$ cat src/rtl/bitscan_seq.sv
// Bitmap-walk sequencer: captures a mask on start and emits the 1-based index
// of every set bit, lowest first, one per accepted valid/ready handshake.
// Each emitted bit is cleared with mask & (mask - 1). A zero mask produces no
// indices and finishes straight away.

module bitscan_seq #(
    parameter int unsigned DW = 32,
    parameter int unsigned IW = 6
) (
    input  logic          clk_i,
    input  logic          reset_ni,
    input  logic          start_i,
    input  logic [DW-1:0] din_i,
    input  logic          abort_i,
    output logic          busy_o,
    output logic          out_valid_o,
    input  logic          out_ready_i,
    output logic [IW-1:0] out_idx_o,
    output logic          out_last_o,
    output logic          done_o,
    output logic [IW-1:0] count_o
);

    localparam logic [1:0] StIdle = 2'd0;
    localparam logic [1:0] StScan = 2'd1;
    localparam logic [1:0] StDone = 2'd2;

    logic [1:0]    state_q, state_d;
    logic [DW-1:0] mask_q, mask_d;
    logic [IW-1:0] count_q, count_d;

    logic [DW-1:0] mask_clr;
    logic [IW-1:0] low_idx;
    logic          is_last;
    logic          in_scan;
    logic          hshake;

    // 1-based index of the lowest set bit; 0 for a zero word.
    function automatic logic [IW-1:0] lowbit(input logic [DW-1:0] m);
        logic [IW-1:0] r;
        r = '0;
        // Scan downwards so the lowest set bit is the final assignment.
        for (int k = DW - 1; k >= 0; k--) begin
            if (m[k]) begin
                r = IW'(k + 1);
            end
        end
        return r;
    endfunction

    // Datapath terms derived from the working mask.
    always_comb begin
        mask_clr = mask_q & (mask_q - DW'(1));
        low_idx  = lowbit(mask_q);
        is_last  = (mask_clr == '0);
        in_scan  = (state_q == StScan);
        hshake   = in_scan && out_ready_i;
    end

    // Next-state logic for state, mask and accepted-index count.
    always_comb begin
        state_d = state_q;
        mask_d  = mask_q;
        count_d = count_q;
        case (state_q)
            StIdle: begin
                if (start_i) begin
                    mask_d  = din_i;
                    count_d = '0;
                    state_d = (din_i != '0) ? StScan : StDone;
                end
            end
            StScan: begin
                if (hshake) begin
                    mask_d  = mask_clr;
                    count_d = count_q + IW'(1);
                    if (is_last) begin
                        state_d = StDone;
                    end
                end
                // Abort wins over continuing, but a same-cycle handshake still counts.
                if (abort_i) begin
                    mask_d  = '0;
                    state_d = StDone;
                end
            end
            StDone: begin
                // start here is deliberately ignored; it must arrive in idle.
                state_d = StIdle;
            end
            default: begin
                state_d = StIdle;
            end
        endcase
    end

    // State registers with synchronous active-low reset.
    always_ff @(posedge clk_i) begin
        if (!reset_ni) begin
            state_q <= StIdle;
            mask_q  <= '0;
            count_q <= '0;
        end else begin
            state_q <= state_d;
            mask_q  <= mask_d;
            count_q <= count_d;
        end
    end

    // Outputs decoded from the registered state; index outputs gated to 0 when not valid.
    always_comb begin
        busy_o      = (state_q == StScan) || (state_q == StDone);
        out_valid_o = in_scan;
        out_idx_o   = in_scan ? low_idx : '0;
        out_last_o  = in_scan && is_last;
        done_o      = (state_q == StDone);
        count_o     = count_q;
    end

endmodule

$ cat config.mk
export PLATFORM = asap7
export DESIGN_NAME = bitscan_seq
export DESIGN_NICKNAME = d
export VERILOG_FILES = /design/src/rtl/bitscan_seq.sv
export SDC_FILE = /design/constraint.sdc
export NUM_CORES = 1
export LEC_CHECK = 0
export BUFFER_PORTS_ARGS = -buffer_cell BUFx4_ASAP7_75t_R
export CORE_AREA = 1.5 1.5 10.9 11.1
export CORNER = TC
export CTS_CLUSTER_SIZE = 20
export DETAILED_ROUTE_END_ITERATION = 6
export DIE_AREA = 0 0 12.4 12.6
export PLACE_DENSITY = 0.82
export SYNTH_ARGS = -nofsm -noshare
export SYNTH_HDL_FRONTEND = slang
export SYNTH_SLANG_ARGS = --single-unit
export TNS_END_PERCENT = 30
$ cat constraint.sdc
# times in ps, capacitances in fF
create_clock -name clk_i -period 500 [get_ports clk_i]
set_clock_uncertainty 10 [all_clocks]
set_input_delay 50 -clock clk_i [delete_from_list [all_inputs] [get_ports clk_i]]
set_output_delay 50 -clock clk_i [all_outputs]
set_load 2 [all_outputs]
======== Word-level counts from Yosys, hierarchy flattened ========
Index checks and enable logic that the tools add are counted.
storage, ports and cells
  register bits ........................... 40
  bits of input ports ..................... 37
  word-level logic and storage cells ...... 68
operators by class
  add/sub/neg operators ................... 2
  equal/unequal tests ..................... 6
  mux-type cells .......................... 46
  bitwise logic cells ..................... 1
  reductions and logical operators ........ 10
operators by type and width
  operator                                               number
  two-way mux 6 bit                                      35
  two-way mux 32 bit                                     3
  one-hot mux 32 bit (2 select lines)                    1
  AND 32 bit                                             1
  logical NOT 32 bit                                     1
  nonzero test 32 bit                                    1
  subtractor 32 x 1 -> 32 bit, second input constant     1
  one-hot mux 6 bit (2 select lines)                     1
  two-way mux 2 bit                                      5
  AND reduction 3 bit                                    3
  adder 6 x 1 -> 6 bit, second input constant            1
  one-hot mux 2 bit (2 select lines)                     1
  inequality test 3 x 2 -> 1 bit, second input constant  1
  inequality test 3 bit, second input constant           1
  == test 2 x 1 -> 1 bit, second input constant          1
  == test 2 bit, second input constant                   1
  logical AND 1 bit                                      2
  logical NOT 2 bit                                      1
  inequality test 2 x 1 -> 1 bit, second input constant  1
  inequality test 2 bit, second input constant           1
  nonzero test 2 bit                                     1
  logical OR 1 bit                                       1

======== Depth between registers and ports, before layout ========
Gate-level depths: netlist (run 1).
  depth in word-level cells ............... 33
  gate-level depth with buffers ........... 12

======== Worst setup path after synthesis (run 1) ========
Ideal clock, no wire load.
  kind .................................... flip-flop to output port
  start point ............................. register mask_q[1]
  end point ............................... output port out_last_o
  data arrival time ....................... 313.5 ps
  data required time ...................... 440.0 ps
  setup slack ............................. 126.5 ps
  cell stages (with the launch flop) ...... 9
  path buffers ............................ 2
  cells stage by stage .................... DFFHQNx1 -> AND3x1 -> BUFx6f -> AND4x1 -> BUFx6f -> AO21x1 -> AND5x1 -> AND5x2 -> AND3x1
between the ends
  word-level cells in the longest chain between the ends .. 4
ends and longest elaborated chain
  element                      RTL line  source
  from (decl)                  29        logic [DW-1:0] mask_q, mask_d;
  from (signal assigned)       105       mask_q <= mask_d;
  subtractor 32 x 1 -> 32 bit  53        mask_clr = mask_q & (mask_q - DW'(1));
  AND 32 bit (*)               53
  logical NOT 32 bit (*)       55        is_last = (mask_clr == '0);
  logical AND 1 bit (*)        115       out_last_o = in_scan && is_last;
  to (decl)                    19        output logic out_last_o,
Mark *: on every way between the ends. The rest lies on a longest branch, timed or not.

======== Worst setup path in the final report (run 1) ========
  start point ............................. register mask_q[3]
  end point ............................... output port out_last_o
Same word-level chain as after synthesis.

==> results of run 1 <==
## report_power, final
group          internal, µW  switching, µW
Combinational           116            108
Clock                  13.7           37.1
Sequential              118           24.4
Total                   247            170
## kinds of logic after synthesis
kind of cell	Yosys count
adder cells (fa/ha/maj)	2
AND/OR/NAND/NOR	123
flip-flops	40
buffers and inverters	68
XOR/XNOR	2
AO/OA/AOI/OAI	127
## per-stage QoR
step	total power, µW	hold slack [ps]	setup slack, ps	instances	area (µm²)
global route	430	6.57	1.64	474	49.3
global placement	366	52.7	68.7	466	48.7
detailed placement	368	53.5	64.6	466	48.7
finish	417	10.2	14.5	474	49.3
floorplan	338	49.9	126	362	43.1
CTS	414	9.43	16.1	474	49.3
## area by class of cell
cell class / instances / area (µm²)
repair buffers: 61 / 6.09
inverters: 41 / 1.79
fillers: 505 / 39.0
multi-input cells: 254 / 27.1
flip-flops and latches: 40 / 11.7
well taps: 70 / 2.04
clock inverters: 3 / 0.277
clock buffers: 5 / 0.365
## cell usage in the layout, fill, tap and decap left out, drive strengths merged
| cell | n |
|---|---|
| OA21 | 17 |
| AND5 | 5 |
| MAJ | 2 |
| AO22 | 2 |
| AOI21 | 10 |
| XNOR2 | 2 |
| OR2 | 4 |
| OR5 | 4 |
| AND4 | 20 |
| OR4 | 5 |
| AOI211 | 5 |
| AND2 | 28 |
| OR3 | 6 |
| OAI21 | 16 |
| AOI221 | 2 |
| OA211 | 23 |
| AO32 | 19 |
| OA22 | 1 |
| NAND2 | 21 |
| AO21 | 25 |
| AO221 | 6 |
| DFFHQN | 40 |
| BUF | 66 |
| AND3 | 25 |
| OA222 | 1 |
| NOR2 | 5 |
| INV | 44 |
## routing by layer
| layer | vias up | share of wire | global-route usage | routed length, µm |
|---|---|---|---|---|
| M1 | 1424 | - | - | - |
| M2 | 1998 | 0.35 | 0.188 | 366 |
| M3 | 289 | 0.50 | 0.159 | 521 |
| M4 | 38 | 0.12 | 0.0191 | 126 |
| M5 | 2 | 0.035 | 0.0228 | 37 |
| M6 | 0 | 0 | 0 | 0 |
| M7 | - | 0 | 0 | 0 |
## timing repair
action,4_1_cts,5_1_grt
hold buffers,0,0
gates resized for setup,1,0
setup endpoints to repair,1,0
## final timing paths
| kind | end | slack [ps] | start |
|---|---|---|---|
| worst max-delay path | out_last_o | 14 | mask_q[3]$_SDFFE_PN0P_ |
| worst min-delay path | mask_q[5]$_SDFFE_PN0P_ | 10 | din_i[5] |
| worst max register to register | state_q[1]$_SDFFE_PN0P_ | 103 | mask_q[12]$_SDFFE_PN0P_ |
| worst min register to register | mask_q[31]$_SDFFE_PN0P_ | 54 | mask_q[31]$_SDFFE_PN0P_ |
## flip-flops by register name (all words and copies together), names as in the netlist
register / flops
mask_q: 32
count_o: 6
state_q: 2
## tightest hold or removal path: cells and delay by family
kind / cells / cell delay, ps
buffers and inverters: 1 / 22
and+or+nand+nor: 1 / 14
AOI/OAI and AO/OA: 1 / 11
==> metrics, run 1 <==
CTS tree done; Via Count roughly 3.8k; Setup Buffers After CTS 0; leakage power approximately 0.043 µW; Async SR Flop Fraction 0; maximum vdd drop around 2.4 mV; clock-pin transition on the worst setup and hold timing paths between 40 and 50 ps; Crit Path Class flop to primary output; YS warnings 1; period utilisation layout 0.971; Die Y between 10 and 15 µm; clock latency at the later pin of the worst-skew pair slightly below 60 ps; num rows 35; Die X 12.4 µm; CTS Buffer Depth 2; most common library cells after synthesis 41 x INVx1, 40 x DFFHQNx1, 26 x AND2x2, 25 x AND3x1, 24 x AO21x1; syn_area_per_cell around 0.12 µm²; Critical Path Max Stage Delay just over 80 ps; complex-gate fraction of the synthesized area 0.339; status complete, no violations; Adder-Cell Fraction of Synth Area 0.00643; hold-critical path depth 3; Synth Flop Type DFFHQNx1; CP bufs+invs 1; Hold Vio Cnt, Final 0; Unique masters post-synth 37; most common cell in the netlist INVx1; Starting Density 0.488; simple-gate share of the synthesized area 0.276; global route overflow 0; top cell type's share of synthesized area 0.271; Final min period roughly 490 ps; largest fanout on the critical path 17; RSZ-0062 raised after global routing no; H-tree depth 2; final wirelength around 1100 µm; TritonCTS buffer count 5; ant diodes 0; main combinational cell family by area after synthesis compound AO/OA/AOI/OAI gates; largest net degree at the start of global routing 43; total negative slack 0 ps; via/cell ratio a little under 8; Seq cells post-synth 40; Slew headroom 0.508; Core Footprint slightly below 90 µm²; share of cells above drive strength 1 0.394; final setup violation count 0; HP Class input port to flop; Synth-to-Final Area Change 14.5%; CP Data Arrival Time 426 ps; vias in the first global route between 3k and 4k; num ports 53; initial DRC count approximately 130; Setup crit end kind primary output; fmax between 2 and 2.5 GHz; xor and xnor area share after synthesis 0.00745; Total GRT Usage 0.0799; measured slew at the worst slew-check pin 157 ps; final core utilization 0.559; die area ~160 µm²; cell count after synthesis 362; synthesized area roughly 43 µm²; Routed wire per std cell 2.22 µm; Placer Congestion around 0.56; Post-DP HPWL around 790 µm; first-pass GRT wire length ~1700 µm; Most common cell on crit path AND4x2; top post-synthesis cells by area DFFHQNx1 27%, OA211x2 6.2%, AND2x2 5.3%, AO32x1 5.1%, AND3x1 5.1%; PortBufs 52; Final ANT Viol Nets 0; CTS sink count 40; Crit path depth 7; CP max-delay cell DFFHQNx1; drt drc 0; startpoint types flop; syn_nets about 400; post-synth top area cell DFFHQNx1; max-cap violation count 0; root buffer cell BUFx2; Slew Limit Fails 0; 1st-pass router iterations 5; Worst EP required between 400 and 500 ps; FF-to-FF path depth 7; nets 440; crit-path leading delay family simple AND/OR/NAND/NOR gates; PwrDens between 8000 and 9000 nW/µm²; crit path cell chain AND4x2 > AND4x2 > OR2x4 > AND4x1 > AND5x1 > AND3x1 > BUFx4; post-synthesis sequential area ratio 0.271
No activity file was read; power rests on OpenSTA's default activity.
==> inputs of run 2 (changes only) <==
BUFFER_PORTS_ARGS = -buffer_cell BUFx2_ASAP7_75t_R   (was -buffer_cell BUFx4_ASAP7_75t_R)
PLACE_DENSITY = 0.85   (was 0.82)
clock period = 415 ps   (was 500 ps; I/O delays follow)
==> metrics, run 2 (synthesized netlist as in run 1, its figures left out) <==
status finished, violations left; violated checks setup timing; Via Count 3,982; commonest non-fill, non-tap cell in the layout BUFx2; Final ANT Viol Nets 0; M2 wire length about 360 µm; FF-to-FF Start mask_q[0]$_SDFFE_PN0P_; final wirelength 1090 µm; PwrDens around 11,000 nW/µm²; Routed wire per std cell 2.09 µm; total negative slack -20.4 ps; fmax around 2.3 GHz; Gate power share 0.571; final setup violation count 2; Core Footprint 88.3 µm²; Worst Setup Slack, final -15.8 ps; max-cap violation count 0; Largest register FFs 32; Setup crit end kind primary output; largest fanout on the critical path 8; num rows 35; CTS Buffer Depth 2; crit path cell chain AND3x2 > AND4x1 > BUFx6f > AO21x1 > AND4x1 > AND5x1 > AND3x1 > BUFx3; 1st-pass router iterations 4; largest net degree at the start of global routing 43; Crit Path Class flop to primary output; M3 Routed Length 534 µm; setup slack, reg-to-reg about 37 ps; CTS tree done; TritonCTS buffer count 5; Post-DP HPWL 780 µm; nets about 480; ant diodes 0; hold-critical path depth 3; measured slew at the worst slew-check pin between 100 and 150 ps; period utilisation layout 1.04; CP Data Arrival Time 379 ps; final core utilization 0.597; switching share of power 0.373; clock-pin transition on the worst setup and hold timing paths 41 ps; Die Y 12.6 µm; Clk pwr share 0.155; worst hold endpoint mask_q[24]$_SDFFE_PN0P_; Die X about 12 µm; reg2reg end state_q[1]$_SDFFE_PN0P_; HP Class input port to flop; root buffer cell BUFx2; leakage power between 0.04 and 0.05 µW; Reg with most FFs mask_q; CP max-delay cell DFFHQNx1; Starting Density 0.488; Slew headroom 0.609; maximum vdd drop between 3 and 4 mV; Final min period 431 ps; share of cells above drive strength 1 0.460; Hold Vio Cnt, Final 0; origin of the worst min-delay path din_i[24]; Critical Path Source mask_q[0]$_SDFFE_PN0P_; Placer Congestion 0.590; Slew Limit Fails 0; most frequent cells in the layout 57 x BUFx2, 50 x BUFx3, 41 x INVx1; fillcell total between 400 and 500; first-pass GRT wire length approximately 1700 µm; vias in the first global route approximately 3.6k; die area around 160 µm²; Worst EP required around 360 ps; clock latency at the later pin of the worst-skew pair roughly 56 ps; FF-to-FF path depth 9; initial DRC count 90; H-tree depth 2; Flop pwr share 0.273; hold_ws ~1.7 ps; num ports 53; RSZ-0062 raised after global routing yes; global route overflow 0; drt drc 0; WL M4 approximately 140 µm; via/cell ratio between 7 and 8; Synth-to-Final Area Change 22.3%; P_sw 210 µW; PortBufs 52; Most common cell on crit path AND4x1; CTS sink count 40; Pint 353 µW; startpoint types flop; Total GRT Usage 0.0830; Critical Path Max Stage Delay around 63 ps
[run 2: cell count changes in the layout (fill, tap and decap cells not counted), sizes merged]
cell and change:
BUF +46, INV -2
[run 2: what timing repair did]
| item | in CTS | in global routing |
|---|---|---|
| endpoints found under the hold margin | 2 | 0 |
| setup endpoints to repair | 2 | 2 |
| setup buffers | 19 | 5 |
| gates resized for setup | 10 | 3 |
| pin swaps | 16 | 9 |
| cloned | 1 | 0 |
| hold buffers | 2 | 0 |
[run 2: layout make-up]
cell class,count,area [µm²],area share
multi-input cells,254,27.5,0.522
well taps,70,2.04,0.0387
repair buffers,105,8.60,0.163
flip-flops and latches,40,11.7,0.222
clock buffers,7,1.01,0.0191
inverters,41,1.79,0.0340
clock inverters,1,0.0729,0.00138
[run 2: power groups by stage]
stage	sequential [µW]	clock [µW]	combinational, µW
final	154	87.6	322
after global routing	155	90.6	334
after CTS	154	87.8	312
after detailed placement	163	0	284
after global placement	162	0	283
after floorplan	167	0	240
[run 2: metal layers]
metal,GRT usage,vias to the layer above,part of all wire
M1,-,1512,-
M2,0.189,2073,0.33
M3,0.165,357,0.49
M4,0.0230,40,0.13
M5,0.0262,0,0.042
M6,0,0,0
M7,0,-,0
[run 2: how the worst max path moves through the flow]
stage                                         end  slack, ps  depth (start not counted)
after floorplan           state_q[1]$_SDFFE_PN0P_         45                          9
after global placement                 out_last_o         39                          8
after detailed placement               out_last_o         37                          8
after CTS                              out_last_o         -9                          8
after global routing                   out_last_o        -20                          8
final                                  out_last_o        -16                          8
[run 2: per-stage QoR]
step / setup slack [ps] / area [µm²] / instances / power [µW]
floorplan: 44.8 / 43.1 / 362 / 407
global placement: 39.3 / 48.7 / 483 / 445
detailed placement: 36.7 / 48.7 / 483 / 447
CTS: -9.48 / 52.1 / 513 / 554
global route: -19.6 / 52.7 / 518 / 580
finish: -15.8 / 52.7 / 518 / 564
[run 2: critical path, delay by kind of cell, from the launching register on]
family	cells	cell delay [ps]
flip-flops	1	63
buffers and inverters	2	46
AND/OR/NAND/NOR	5	189
AO/OA/AOI/OAI	1	24
==> inputs of run 3 (changes only) <==
CORE_AREA = 1.5 1.5 10.5 11.6   (was 1.5 1.5 10.9 11.1)
DIE_AREA = 0 0 12 13.1   (was 0 0 12.4 12.6)
PLACE_DENSITY = 0.84   (was 0.85)
RECOVER_POWER = 25   (was unset)
==> metrics, run 3 (synthesized netlist as in run 1, its figures left out) <==
Die Y between 10 and 15 µm; measured slew at the worst slew-check pin approximately 130 ps; leakage power about 0.046 µW; Total GRT Usage 0.0837; Slew Limit Fails 0; period utilisation layout 1.01; maximum vdd drop 2.63 mV; Worst EP required between 300 and 400 ps; num ports 53; Hold Vio Cnt, Final 0; die area roughly 160 µm²; Synth-to-Final Area Change 20.0%; Core Footprint 87.1 µm²; root buffer cell BUFx2; Design Power 535 µW; Worst Setup Slack, final -4.32 ps; clock latency at the later pin of the worst-skew pair 55 ps; PwrDens approximately 10,000 nW/µm²; Via Count just under 4k; Pint about 330 µW; PortBufs 52; commonest non-fill, non-tap cell in the layout BUFx2; largest fanout on the critical path 5; final wirelength approximately 1100 µm; num rows 36; most frequent cells in the layout 56 x BUFx2, 45 x BUFx3, 40 x INVx1; vias in the first global route around 3.6k; clock-pin transition on the worst setup and hold timing paths around 38 ps; HP Class input port to flop; Setup crit end kind primary output; startpoint types flop; ant diodes 0; largest net degree at the start of global routing between 40 and 50; fmax ~2.4 GHz; Final ANT Viol Nets 0; RSZ-0062 raised after global routing yes; 1st-pass router iterations 4; Die X approximately 12 µm; Crit Path Class flop to primary output; CTS sink count 40; final setup violation count 2; via/cell ratio slightly below 8; nets 478; max-cap violation count 0; CTS tree done; switching share of power 0.386; share of cells above drive strength 1 0.456; Placer Congestion between 0.5 and 0.6; violated checks setup timing; first-pass GRT wire length between 1500 and 2000 µm; Largest register FFs 32; total negative slack -7.99 ps; Gate power share 0.596; Routed wire per std cell around 2.1 µm; CTS Buffer Depth 2; status finished, violations left; CP Data Arrival Time about 370 ps; initial DRC count 103; Post-DP HPWL between 800 and 900 µm; Starting Density 0.494; drt drc 0; P_sw around 210 µW; Final min period 419 ps; Slew headroom 0.588; Flop pwr share 0.289; TritonCTS buffer count 5; Clk pwr share 0.115; global route overflow 0; Reg with most FFs mask_q; H-tree depth 2
run 3: changes by cell type in the layout (fill, tap and decap cells not counted), sizes merged:
cell,previous run,this run
AND4,20,21
BUF,112,105
INV,42,41
run 3: path summary, 6_finish.rpt:
path	from	endpoint	slack, ps	depth (start not counted)
max	mask_q[28]$_SDFFE_PN0P_	out_idx_o[1]	-4	8
min	din_i[20]	mask_q[20]$_SDFFE_PN0P_	1	3
max reg2reg	mask_q[14]$_SDFFE_PN0P_	state_q[1]$_SDFFE_PN0P_	68	7
min reg2reg	mask_q[31]$_SDFFE_PN0P_	mask_q[31]$_SDFFE_PN0P_	55	1
run 3: stage by stage:
stage | instances | instance area [µm²] | hold WS [ps] | util | worst slack (ps)
finish | 513 | 51.7 | 1.16 | 0.593 | -4.32
CTS | 512 | 51.6 | 0.870 | 0.592 | -2.16
detailed placement | 487 | 48.9 | 53.7 | 0.562 | 21.4
floorplan | 362 | 43.1 | 41.5 | - | 44.8
global route | 513 | 51.7 | 0.499 | 0.593 | -12.2
global placement | 487 | 48.9 | 53.0 | 0.562 | 21.4
run 3: repair_timing:
| action | CTS | global route |
|---|---|---|
| gates cloned | 1 | 0 |
| setup buffers | 17 | 1 |
| endpoints found under the setup margin | 2 | 2 |
| pin swaps | 13 | 2 |
| gates resized for setup | 13 | 1 |
| hold buffers | 0 | 0 |
run 3: worst max-delay path, cell delays in order, from the launching register on:
cell,delay [ps]
DFFHQNx2,74
OA211x2,44
OA211x2,32
OA211x2,32
OA21x2,24
OA211x2,32
OA211x2,32
OA21x2,25
BUFx6f,17
run 3: final cells by class:
cell class / count / area (µm²)
inverter: 41 / 1.81
sequential: 40 / 11.7
clock buffer: 7 / 0.642
tap: 72 / 2.10
fill: 433 / 35.4
multi-input combinational: 255 / 27.4
timing repair buffer: 98 / 8.02
run 3: power by group through the flow:
stage          combinational [µW]  clock (µW)  sequential (µW)
2_1_floorplan                 240           0              167
3_3_place_gp                  285           0              162
3_5_place_dp                  286           0              163
4_1_cts                       314        61.4              155
5_1_grt                       331        64.1              156
6_report                      319        61.4              155
run 3: routing by layer:
| layer | global-route usage | vias up | wire length [µm] |
|---|---|---|---|
| M1 | - | 1502 | - |
| M2 | 0.170 | 2064 | 347 |
| M3 | 0.182 | 329 | 558 |
| M4 | 0.0263 | 53 | 137 |
| M5 | 0.0265 | 2 | 52 |
| M6 | 0 | 0 | 1 |
| M7 | 0 | - | 0 |
